--- src/rtl/button_step_conditioner.sv ---
// button_step_conditioner: turns the raw, bouncy duty-cycle step switches
// into debounced levels and single-cycle duty_inc/duty_dec step pulses.
// Optional auto-repeat while a button is held: define BTN_AUTOREPEAT_EN.
module button_step_conditioner #(
    parameter int unsigned DEBOUNCE_CYCLES = 4,
    parameter int unsigned CNT_W           = 16,
    parameter int unsigned REPEAT_DELAY    = 8,
    parameter int unsigned REPEAT_RATE     = 4
) (
    input  logic       clk,
    input  logic       rst,
    input  logic       swt_increase,
    input  logic       swt_decrease,
    output logic       duty_inc,
    output logic       duty_dec,
    output logic [1:0] btn_level
);

    localparam logic [CNT_W-1:0] DB_LAST = CNT_W'(DEBOUNCE_CYCLES - 1);
    localparam logic [CNT_W-1:0] CNT_MAX = '1;

    // Channel 0 = increase, channel 1 = decrease throughout.
    logic [1:0]       sw_raw;
    logic [1:0]       s1;
    logic [1:0]       s2;
    logic [1:0]       deb;
    logic [1:0]       deb_q;
    logic [1:0]       deb_nxt;
    logic [CNT_W-1:0] db_cnt     [2];
    logic [CNT_W-1:0] db_cnt_nxt [2];
    logic [1:0]       press;
    logic [1:0]       pulse_nxt;

    assign sw_raw    = {swt_decrease, swt_increase};
    assign btn_level = deb;

    // Debounce: accept s2 once it has differed from the debounced level for DEBOUNCE_CYCLES edges.
    always_comb begin
        for (int unsigned ch = 0; ch < 2; ch++) begin
            deb_nxt[ch]    = deb[ch];
            db_cnt_nxt[ch] = '0;
            if (s2[ch] != deb[ch]) begin
                if (db_cnt[ch] == DB_LAST) begin
                    deb_nxt[ch] = s2[ch];
                end else if (db_cnt[ch] != CNT_MAX) begin
                    db_cnt_nxt[ch] = db_cnt[ch] + 1'b1;
                end else begin
                    db_cnt_nxt[ch] = db_cnt[ch];
                end
            end
        end
    end

    // A press is a debounced rise while the other channel is released; simultaneous rises cancel.
    assign press = deb & ~deb_q & {~deb[0], ~deb[1]};

`ifdef BTN_AUTOREPEAT_EN
    typedef enum logic [1:0] {
        REP_IDLE,
        REP_DELAY,
        REP_RATE
    } rep_state_t;

    localparam logic [CNT_W-1:0] DELAY_LAST = CNT_W'(REPEAT_DELAY - 1);
    localparam logic [CNT_W-1:0] RATE_LAST  = CNT_W'(REPEAT_RATE - 1);

    rep_state_t       rep_st      [2];
    rep_state_t       rep_st_nxt  [2];
    logic [CNT_W-1:0] rep_cnt     [2];
    logic [CNT_W-1:0] rep_cnt_nxt [2];
    logic [1:0]       rep_fire;
    logic [1:0]       rep_ok;

    // Repeats are qualified on the post-edge levels so the first released cycle carries no pulse.
    assign rep_ok = deb_nxt & {~deb_nxt[0], ~deb_nxt[1]};

    // Per-channel repeat sequencer: delay phase after the press, then fixed-rate phase.
    always_comb begin
        rep_fire = '0;
        for (int unsigned ch = 0; ch < 2; ch++) begin
            rep_st_nxt[ch]  = rep_st[ch];
            rep_cnt_nxt[ch] = rep_cnt[ch];
            if (press[ch]) begin
                rep_st_nxt[ch]  = REP_DELAY;
                rep_cnt_nxt[ch] = '0;
            end else if (rep_st[ch] == REP_IDLE || !rep_ok[ch]) begin
                rep_st_nxt[ch]  = REP_IDLE;
                rep_cnt_nxt[ch] = '0;
            end else if (rep_cnt[ch] == ((rep_st[ch] == REP_DELAY) ? DELAY_LAST : RATE_LAST)) begin
                rep_fire[ch]    = 1'b1;
                rep_st_nxt[ch]  = REP_RATE;
                rep_cnt_nxt[ch] = '0;
            end else if (rep_cnt[ch] != CNT_MAX) begin
                rep_cnt_nxt[ch] = rep_cnt[ch] + 1'b1;
            end
        end
    end

    // Repeat state and counter registers.
    always_ff @(posedge clk or posedge rst) begin
        if (rst) begin
            rep_st[0]  <= REP_IDLE;
            rep_st[1]  <= REP_IDLE;
            rep_cnt[0] <= '0;
            rep_cnt[1] <= '0;
        end else begin
            rep_st[0]  <= rep_st_nxt[0];
            rep_st[1]  <= rep_st_nxt[1];
            rep_cnt[0] <= rep_cnt_nxt[0];
            rep_cnt[1] <= rep_cnt_nxt[1];
        end
    end

    assign pulse_nxt = press | rep_fire;
`else
    assign pulse_nxt = press;
`endif

    // Synchroniser, debounce state and registered step pulses.
    always_ff @(posedge clk or posedge rst) begin
        if (rst) begin
            s1        <= '0;
            s2        <= '0;
            deb       <= '0;
            deb_q     <= '0;
            db_cnt[0] <= '0;
            db_cnt[1] <= '0;
            duty_inc  <= 1'b0;
            duty_dec  <= 1'b0;
        end else begin
            s1        <= sw_raw;
            s2        <= s1;
            deb       <= deb_nxt;
            deb_q     <= deb;
            db_cnt[0] <= db_cnt_nxt[0];
            db_cnt[1] <= db_cnt_nxt[1];
            duty_inc  <= pulse_nxt[0];
            duty_dec  <= pulse_nxt[1];
        end
    end

endmodule
--- config.mk ---
export PLATFORM = ihp-sg13g2
export DESIGN_NAME = button_step_conditioner
export DESIGN_NICKNAME = d
export VERILOG_FILES = /design/src/rtl/button_step_conditioner.sv
export SDC_FILE = /design/constraint.sdc
export NUM_CORES = 1
export LEC_CHECK = 0
export BUFFER_PORTS_ARGS = -buffer_cell sg13g2_buf_4
export CAP_MARGIN = 5
export CELL_PAD_IN_SITES_DETAIL_PLACEMENT = 1
export CELL_PAD_IN_SITES_GLOBAL_PLACEMENT = 2
export CORE_ASPECT_RATIO = 1.5
export CORE_MARGIN = 24
export CORE_UTILIZATION = 46
export DETAILED_ROUTE_END_ITERATION = 7
export GPL_TIMING_DRIVEN = 0
export PLACE_DENSITY = 0.94
export SETUP_SLACK_MARGIN = 0.02
export SYNTH_ARGS = -nofsm -noshare
export SYNTH_HDL_FRONTEND = slang
export SYNTH_SLANG_ARGS = --single-unit
--- constraint.sdc ---
create_clock -name clk -period 3.2 [get_ports clk]
set_input_delay 0.32 -clock clk [delete_from_list [all_inputs] [get_ports clk]]
set_output_delay 0.32 -clock clk [all_outputs]
set_load 0.1 [all_outputs]
## Yosys cells after proc, flatten, opt, wreduce, memory -nomap -nowiden

Index checks and enable logic that the tools add are counted.

| storage, ports and cells | value |
|---|---|
| flip-flop bits (word level) | 42 |
| input port bits | 4 |
| word-level logic and storage cells | 32 |
| output and inout port bits | 4 |

| operators by class | value |
|---|---|
| mux-type cells | 6 |
| bitwise operators | 5 |
| add/subtract/negate cells | 2 |
| eq/ne operators | 8 |
| reductions and logical operators | 2 |

Operator list:

| operator | number |
|---|---|
| 2-to-1 mux 16 bit | 6 |
| adder 16 x 1 -> 16 bit (second input constant) | 2 |
| == test 16 x 2 -> 1 bit (second input constant) | 2 |
| != test 16 bit (second input constant) | 2 |
| != test 3 x 1 -> 1 bit (second input constant) | 2 |
| AND 2 bit | 2 |
| AND reduction 2 bit | 2 |
| != test 1 bit | 2 |
| NOT 1 bit | 2 |
| NOT 2 bit | 1 |

## Longest topological paths before layout

Gate-level depths: netlist (run 1).

| depth | value |
|---|---|
| word-level depth | 4 |
| mapped depth | 6 |
| mapped depth without buffers | 4 |

## Worst setup path before layout (run 1)

Ideal clock, no wire load.

| path | value |
|---|---|
| path kind | reg2reg |
| from | register deb[1] (netlist: btn_level[1]) |
| to | register db_cnt[15] (netlist name) |
| path slack | 2043 ps |
| data required time | 3076 ps |
| buffers on the path | 1 |
| library setup time | 124 ps |
| data arrival time | 1034 ps |
| stages on the path, launching flop included | 4 |
| path through | dfrbpq_1 > xnor2_1 > buf_1 > nor2_1 |

| between the ends | value |
|---|---|
| word-level cells in the longest chain between the ends | 2 |
| elaborated cells between the ends (all ways) | 3 |
| classes of those cells | eq/ne: 2; mux: 1 |

RTL lines:

| item | line | source |
|---|---|---|
| from (decl) | 26 | `logic [1:0] deb;` |
| from (signal assigned) | 133 | `deb <= deb_nxt;` |
| != test 1 bit * | 42 | `if (s2[ch] != deb[ch]) begin` |
| != test 3 x 1 -> 1 bit (no line) or 2-to-1 mux 16 bit (tied branches) | n/a |  |
| to (decl) | 29 | `logic [CNT_W-1:0] db_cnt [2];` |

Every way passes the cells marked *; elsewhere a longest branch is shown, timed or not.
A chain may end at the register's enable or synchronous reset.

## Final worst setup path (run 1)

| path | value |
|---|---|
| from | register db_cnt[16] (netlist name) |
| to | register db_cnt[22] (netlist name) |

| between the ends | value |
|---|---|
| word-level cells in the longest chain between the ends | 4 |
| elaborated cells between the ends (all ways) | 7 |
| classes of those cells | add/sub: 1; eq/ne: 3; mux: 3 |

RTL lines:

| item | line | source |
|---|---|---|
| adder 16 x 1 -> 16 bit | 46 | `db_cnt_nxt[ch] = db_cnt[ch] + 1'b1;` |
| 2-to-1 mux 16 bit | 45 | `end else if (db_cnt[ch] != CNT_MAX) begin` |
| 2-to-1 mux 16 bit | 43 | `if (db_cnt[ch] == DB_LAST) begin` |
| 2-to-1 mux 16 bit | 42 |  |

Parallel ways exist; a longest one is shown, timed or not. The select of a mux whose other input is x is not followed.

==> impl_results.md, run 1 <==
* Share of post-route cells with drive strength above 1 at under 10%
* Max VDD drop at 1.25 mV
* Hold path startpoint: swt_increase
* Crit Path Max Fanout at 8
* Clk sinks at 42
* Pins Over Slew Limit at 0
* Clock power share at 17.8%
* Outcome: complete, no violations
* Sequential fraction of design power at 64.8%
* Final setup vio count at 0
* # H-tree levels at 3
* Vias in the first global route at between 1,500 and 2,000
* CTS clk-pin slew, worst paths at 0.05 ns
* Reg2Reg Setup Slack at 1.73 ns
* Max-fanout violation count at 0
* Worst Setup End Kind: flop
* Final Hold Slack at about 0.18 ns
* GR Util All Layers at 5.08%
* RSZ-0062 raised after global routing: false
* First-pass GRT wire length at a little over 10,000 µm
* Worst r2r path cells at 7
* DRC at 0
* Well Taps at 0
* Most common cell after layout, fill and taps aside: dfrbpq_1
* Synth warn at 1
* Initial Util at roughly half
* P&R area growth vs syn at 9.75%
* CP cell instances: nand4_1 -> buf_1 -> nor4_1 -> nand2_1 -> buf_2 -> buf_1 -> a21oi_1
* Most frequent cells in the layout: 42 x dfrbpq_1, 28 x a21oi_1, 16 x buf_4
* Initial antenna violation count at 0
* Post-CTS Resized at 0
* Rel. slew slack at 83.6%
* Crit Path Class: reg2reg
* Fin crit share at 46.1%
* Diodes inserted at 0
* Die ar. at between 15,000 and 20,000 µm²
* Min-Delay Endpoint: s1[0]
* Vias per inst at 6.95
* Setup TNS at 0 ns
* Synth Area per Inst at 18.9 µm²
* Crit path top cell by count: buf_1
* Worst path max stage delay at 0.32 ns
* Syn Inst Count at 187
* Cts bufs inserted at 9
* CTS hold repair buffers at 0
* Post CTS Setup Buffer Count at 0
* WP data required at about 3.3 ns
* DRT Pass-1 Iters at 4
* Unique masters post-synth at 25
* Switching share of total power at 24.6%
* Logic pwr share at 17.4%
* Worst slew pin tran at 0.410 ns
* CTS tree: done
* Row count at 27
* Setup Skew at 0.00437 ns
* Final hold vios at 0
* Pin count of the biggest net entering global routing at 9
* Final net count at 220
* Core Area at between 7000 and 8000 µm²
* Final Wtd Congestion at between 0.4 and 0.5
* Int Power at ~0.98 mW
* Bufs on Longest Clock Path at 2
* Crit path DAT at between 1.5 and 2 ns
* Worst hold path depth at 1
* Ports at 8
* Fmax at 678 MHz
* Total global routing overflow at 0
* Power density over the cells at 334 nW/µm²
* Filler cells at around 470
* Clock root cell: buf_4
* Syn_nets at 191
* Starting DRT DRC Count at 64
* IO Port Bufs at 7
* DRT antenna net count at 0
* Clk Latency, worst-skew pair at 0.23 ns
* Max cap viols at 0
* Die width at about 120 µm
* Highest-delay cell along the critical path: nor4_1
* Total Wirelength at 6110 µm
* Min cycle time layout at roughly 1.5 ns
* P_sw at 0.318 mW
* WL per Instance at between 20 and 30 µm
* Hold Path Class: in2reg
* Post-DP HPWL at approximately 4500 µm
* CP startpoint kind: flop
* Die height at 155 µm
* Critical Path Source: db_cnt[16]
* R2r endpoint: db_cnt[22]
* Post-Synthesis Cell Area at 3530 µm²
* Post-synthesis sequential area ratio at 58.2%
* Seq cells post-synth at 42
* Vias at around 1,500
* Worst r2r src: db_cnt[16]
* Pleak at 208 nW
-- cell families (layout without fill, tap and decap cells) --
kind of cell           after synthesis  in the layout  synth area share [%]
AO/OA/AOI/OAI                       33             33                  8.72
AND/OR/NAND/NOR                     77             77                  21.4
flip-flops                          42             42                  58.2
buffers and inverters               13             46                  2.26
XOR/XNOR                            19             19                  7.80
multiplexers                         3              3                  1.59
-- flip-flops by register name (all words and copies together), names as in the netlist --
name and count:
btn_level 2, db_cnt 32, deb_q 2, duty_dec 1
duty_inc 1, s1 2, s2 2
-- routing by layer --
| metal | track usage [%] | vias to the layer above | wire length (µm) |
|---|---|---|---|
| Metal1 | - | 775 | - |
| Metal4 | 0.102 | 0 | 115 |
| Metal5 | 0 | - | 0 |
| Metal3 | 6.03 | 27 | 2110 |
| Metal2 | 15.3 | 727 | 3890 |
-- worst max-delay path by stage --
| stage | end | slack [ns] | cells after the start |
|---|---|---|---|
| final | db_cnt[22] | 1.73 | 7 |
| after global routing | db_cnt[0] | 1.60 | 5 |
| after CTS | db_cnt[0] | 1.74 | 5 |
| after detailed placement | db_cnt[0] | 1.75 | 5 |
| after global placement | db_cnt[5] | 1.66 | 2 |
| after floorplan | btn_level[0] | 1.94 | 1 |
-- Yosys cell counts --
master | n | area, µm²
xor2_1 | 4 | 58.1
nand3_1 | 10 | 90.7
o21ai_1 | 1 | 9.07
nor2_1 | 9 | 65.3
buf_2 | 1 | 9.07
inv_1 | 9 | 49.0
a21oi_1 | 28 | 254
nand2_1 | 8 | 58.1
buf_1 | 3 | 21.8
nor3_2 | 1 | 16.3
nor4_1 | 11 | 120
mux2_2 | 1 | 20.0
xnor2_1 | 15 | 218
nand2_2 | 1 | 10.9
nor3_1 | 15 | 136
and2_1 | 1 | 9.07
nand4_1 | 6 | 65.3
a21o_1 | 1 | 12.7
nor2b_1 | 2 | 18.1
a22oi_1 | 3 | 32.5
nand2b_1 | 3 | 27.2
mux2_1 | 2 | 36.3
and4_1 | 7 | 102
and3_1 | 3 | 38.1
dfrbpq_1 | 42 | 2060
-- power groups by stage --
stage,clock network [mW],logic [mW],registers [mW]
after floorplan,0,0.0859,0.910
after global placement,0,0.212,0.842
after detailed placement,0,0.226,0.847
after CTS,0.236,0.229,0.837
after global routing,0.257,0.244,0.844
final,0.231,0.226,0.838
-- per-stage QoR --
stage          power, mW  cells  setup WS, ns  utilization (%)  cell area [µm²]
2_1_floorplan      0.996    187          1.94                -             3530
3_3_place_gp        1.05    194          1.66             49.8             3640
3_5_place_dp        1.07    205          1.75             50.9             3720
4_1_cts             1.30    220          1.74             53.1             3880
5_1_grt             1.35    220          1.60             53.1             3880
6_report            1.29    220          1.73             53.1             3880
-- critical path, delay by kind of cell, from the launching register on --
family	cells	cell delay, ns
and+or+nand+nor	3	0.57
buffers and inverters	3	0.43
AOI/OAI and AO/OA	1	0.10
DFF	1	0.25
-- final cells by class --
| cell class | instances | area, µm² | share of cell area (%) |
|---|---|---|---|
| sequential | 42 | 2060 | 53.0 |
| multi-input combinational | 132 | 1400 | 36.0 |
| timing repair buffer | 18 | 181 | 4.68 |
| clock buffer | 9 | 131 | 3.37 |
| inverter | 9 | 49.0 | 1.26 |
| clock inverter | 6 | 32.7 | 0.842 |
| buffer | 4 | 30.8 | 0.795 |
Note: power is estimated with default switching activity, not from simulation.
==> run 2: changes to the inputs <==
CORE_UTILIZATION = 38   (was 46)
PLACE_DENSITY = 0.84   (was 0.94)
clock period = 1.3 ns   (was 3.2 ns; I/O delays follow)
==> run 2 against run 1 <==
Cell area grew 2.9%. Power rose by 150%. Flip-flop and latch count stayed put. First-iteration DRC count is 13% lower. Register-to-register slack worse by 1.6 ns. Utilization fell by 8.4 points. Combinational power is 150% higher. Hold slack improved by 0.022 ns. Die area up 13%. Via count is 2.0% lower.
==> impl_results.md, run 2 (synthesis gave the netlist of run 1 again) <==
* Worst Setup End Kind: flop
* Cts bufs inserted at 9 (unchanged)
* Vias in the first global route at 1,555 (+2.4%)
* Clock power share at 17.8% (about the same)
* Post-Place Cell Area at 3720 µm² (unchanged)
* Rel. slew slack at 86.9% (+3.3 points)
* Switching share of total power at 24.5% (-0.12 points)
* CP startpoint kind: flop
* Clock root cell: buf_4
* Worst setup margin at 0.123 ns (-1.60 ns)
* Core Area at 8930 µm² (+22%)
* GR Util All Layers at 4.26% (-0.82 points)
* Worst r2r src: db_cnt[0]
* Worst slew pin tran at 0.328 ns (-0.0824 ns)
* Area taken by flip-flops and latches at 2060 µm² (unchanged)
* Die width at 127 µm (+6.0%)
* DRT Metal2 WL at 3890 µm (about the same)
* WL per Instance at 27.3 µm (-1.8%)
* Setup Skew at 0.00398 ns (-0.000391 ns)
* Filler cells at 621 (+31%)
* DRT Pass-1 Iters at 4 (unchanged)
* Logic pwr share at 17.6% (+0.2 points)
* Bufs on Longest Clock Path at 2 (unchanged)
* Total Wirelength at 6190 µm (+1.3%)
* First-pass GRT wire length at 10,100 µm (+0.21%)
* Sequential fraction of design power at 64.7% (about the same)
* Most common cell after layout, fill and taps aside: dfrbpq_1
* Final net count at 227 (+3.2%)
* Die ar. at 21,100 µm² (+13%)
* Top reg by flops: db_cnt
* Crit Path Class: reg2reg
* Critical Path Source: db_cnt[0]
* DRT antenna net count at 0 (unchanged)
* Share of post-route cells with drive strength above 1 at 12.3% (+3.2 points)
* Crit path DAT at 1.27 ns (-0.31 ns)
* Row count at 30 (+11%)
* Combined area of the multi-input logic cells at 1430 µm² (+2.3%)
* Max-fanout violation count at 0 (unchanged)
* Metal4 wire len at 141 µm (+23%)
* DRC at 0 (unchanged)
* Die height at 166 µm (+6.9%)
* P&R area growth vs syn at 12.9%
* Max VDD drop at 3.70 mV (+200%)
* Pins Over Slew Limit at 0 (unchanged)
* Starting DRT DRC Count at 56 (-13%)
* Fin crit share at 90.5% (+44 points)
* Diodes inserted at 0 (unchanged)
* # H-tree levels at 3 (unchanged)
* Post-DP HPWL at 4370 µm (-3.8%)
* Max cap viols at 0 (unchanged)
* DP Worst Slack at -0.126 ns (-1.88 ns)
* Initial Util at 39.6% (-8.8 points)
* Pleak at 302 nW (+45%)
* Clk Latency, worst-skew pair at 0.23 ns (about the same)
* Clk sinks at 42 (unchanged)
* Well Taps at 0 (unchanged)
* Most frequent cells in the layout: 42 x dfrbpq_1, 28 x a21oi_1, 16 x buf_4
* Power density over the cells at 798 nW/µm² (+140%)
* Min cycle time layout at 1.18 ns (-0.297 ns)
* Vias per inst at 6.60 (-5.0%)
* WP data required at 1.39 ns (-1.91 ns)
* Vias at 1,499 (-2.0%)
* Hold path startpoint: s1[0]
* Pin count of the biggest net entering global routing at 9 (unchanged)
* Hold Path Class: reg2reg
* Total global routing overflow at 0 (unchanged)
* P_sw at 0.779 mW (+140%)
* CTS clk-pin slew, worst paths at 0.04 ns (about the same)
* Final Wtd Congestion at 0.466 (+2.1%)
* IO Port Bufs at 7 (unchanged)
* RSZ-0062 raised after global routing: true
* Final hold vios at 0 (unchanged)
* Design area at 3990 µm² (+2.9%)
* Length of routed Metal3 wiring at 2160 µm (+2.7%)
* Initial antenna violation count at 0 (unchanged)
* CTS tree: done
* Fmax at 850 MHz (+25%)
* Int Power at 2.41 mW (+150%)
* Crit Path Max Fanout at 6 (-2)
* Final setup vio count at 0 (unchanged)
* Max reg flops at 32 (unchanged)
* Outcome: complete, no violations
* Ports at 8 (unchanged)
[run 2: changes by cell type in the layout (fill, tap and decap cells not counted)]
cell,change
nor4_2,+3
nor4_1,-3
dlygate4sd3_1,+2
buf_2,+5
[run 2: path summary, 6_finish.rpt]
kind,cells past startpoint,slack (ns),end
max in group asynchronous,6,0.35,db_cnt[29]
min in group asynchronous,3,0.23,db_cnt[28]
worst min register to register,0,0.20,s2[0]
worst max register to register,5,0.12,db_cnt[14]
worst min-delay path,0,0.20,s2[0]
worst max-delay path,5,0.12,db_cnt[14]
[run 2: routing by layer]
| metal | part of all wire, % | GRT usage, % | vias up |
|---|---|---|---|
| Metal5 | 0 | 0 | - |
| Metal3 | 35 | 5.50 | 26 |
| Metal4 | 2.3 | 0 | 0 |
| Metal2 | 63 | 12.2 | 687 |
| Metal1 | - | - | 786 |
[run 2: area by class of cell]
class                      count  share of cell area (%)
buffer                         4                   0.819
clock buffer                   9                    3.27
clock inverter                 6                   0.819
inverter                       9                    1.23
multi-input combinational    132                    35.8
sequential                    42                    51.6
timing repair buffer          25                    6.46
[run 2: through the flow]
step	total power [mW]	instances	setup TNS (ns)	utilization, %	hold slack (ns)
after CTS	3.21	224	0	44.2	0.199
final	3.19	227	0	44.7	0.197
after detailed placement	2.64	205	-1.71	41.6	0.187
after global routing	3.32	227	0	44.7	0.201
after floorplan	2.45	187	0	-	0.162
after global placement	2.61	194	-5.41	40.7	0.184
[run 2: worst max-delay path: stages (launching register included)]
cell,delay (ns)
dfrbpq_1,0.25
nand4_1,0.14
buf_2,0.12
nor4_1,0.29
and3_1,0.20
nor3_1,0.04
[run 2: power groups by stage]
stage	combinational [mW]	clock, mW	sequential [mW]
after floorplan	0.212	0	2.24
after global placement	0.532	0	2.08
after detailed placement	0.562	0	2.08
after CTS	0.570	0.584	2.06
after global routing	0.609	0.631	2.08
final	0.560	0.566	2.06
[run 2: repair_timing]
item                                    CTS  global route
hold buffers                              2             0
hold endpoints to repair                  2             0
gates resized for setup                   2             3
pin swaps                                 2             2
setup buffers                             2             3
endpoints found under the setup margin   24            25
cloned                                    0             0
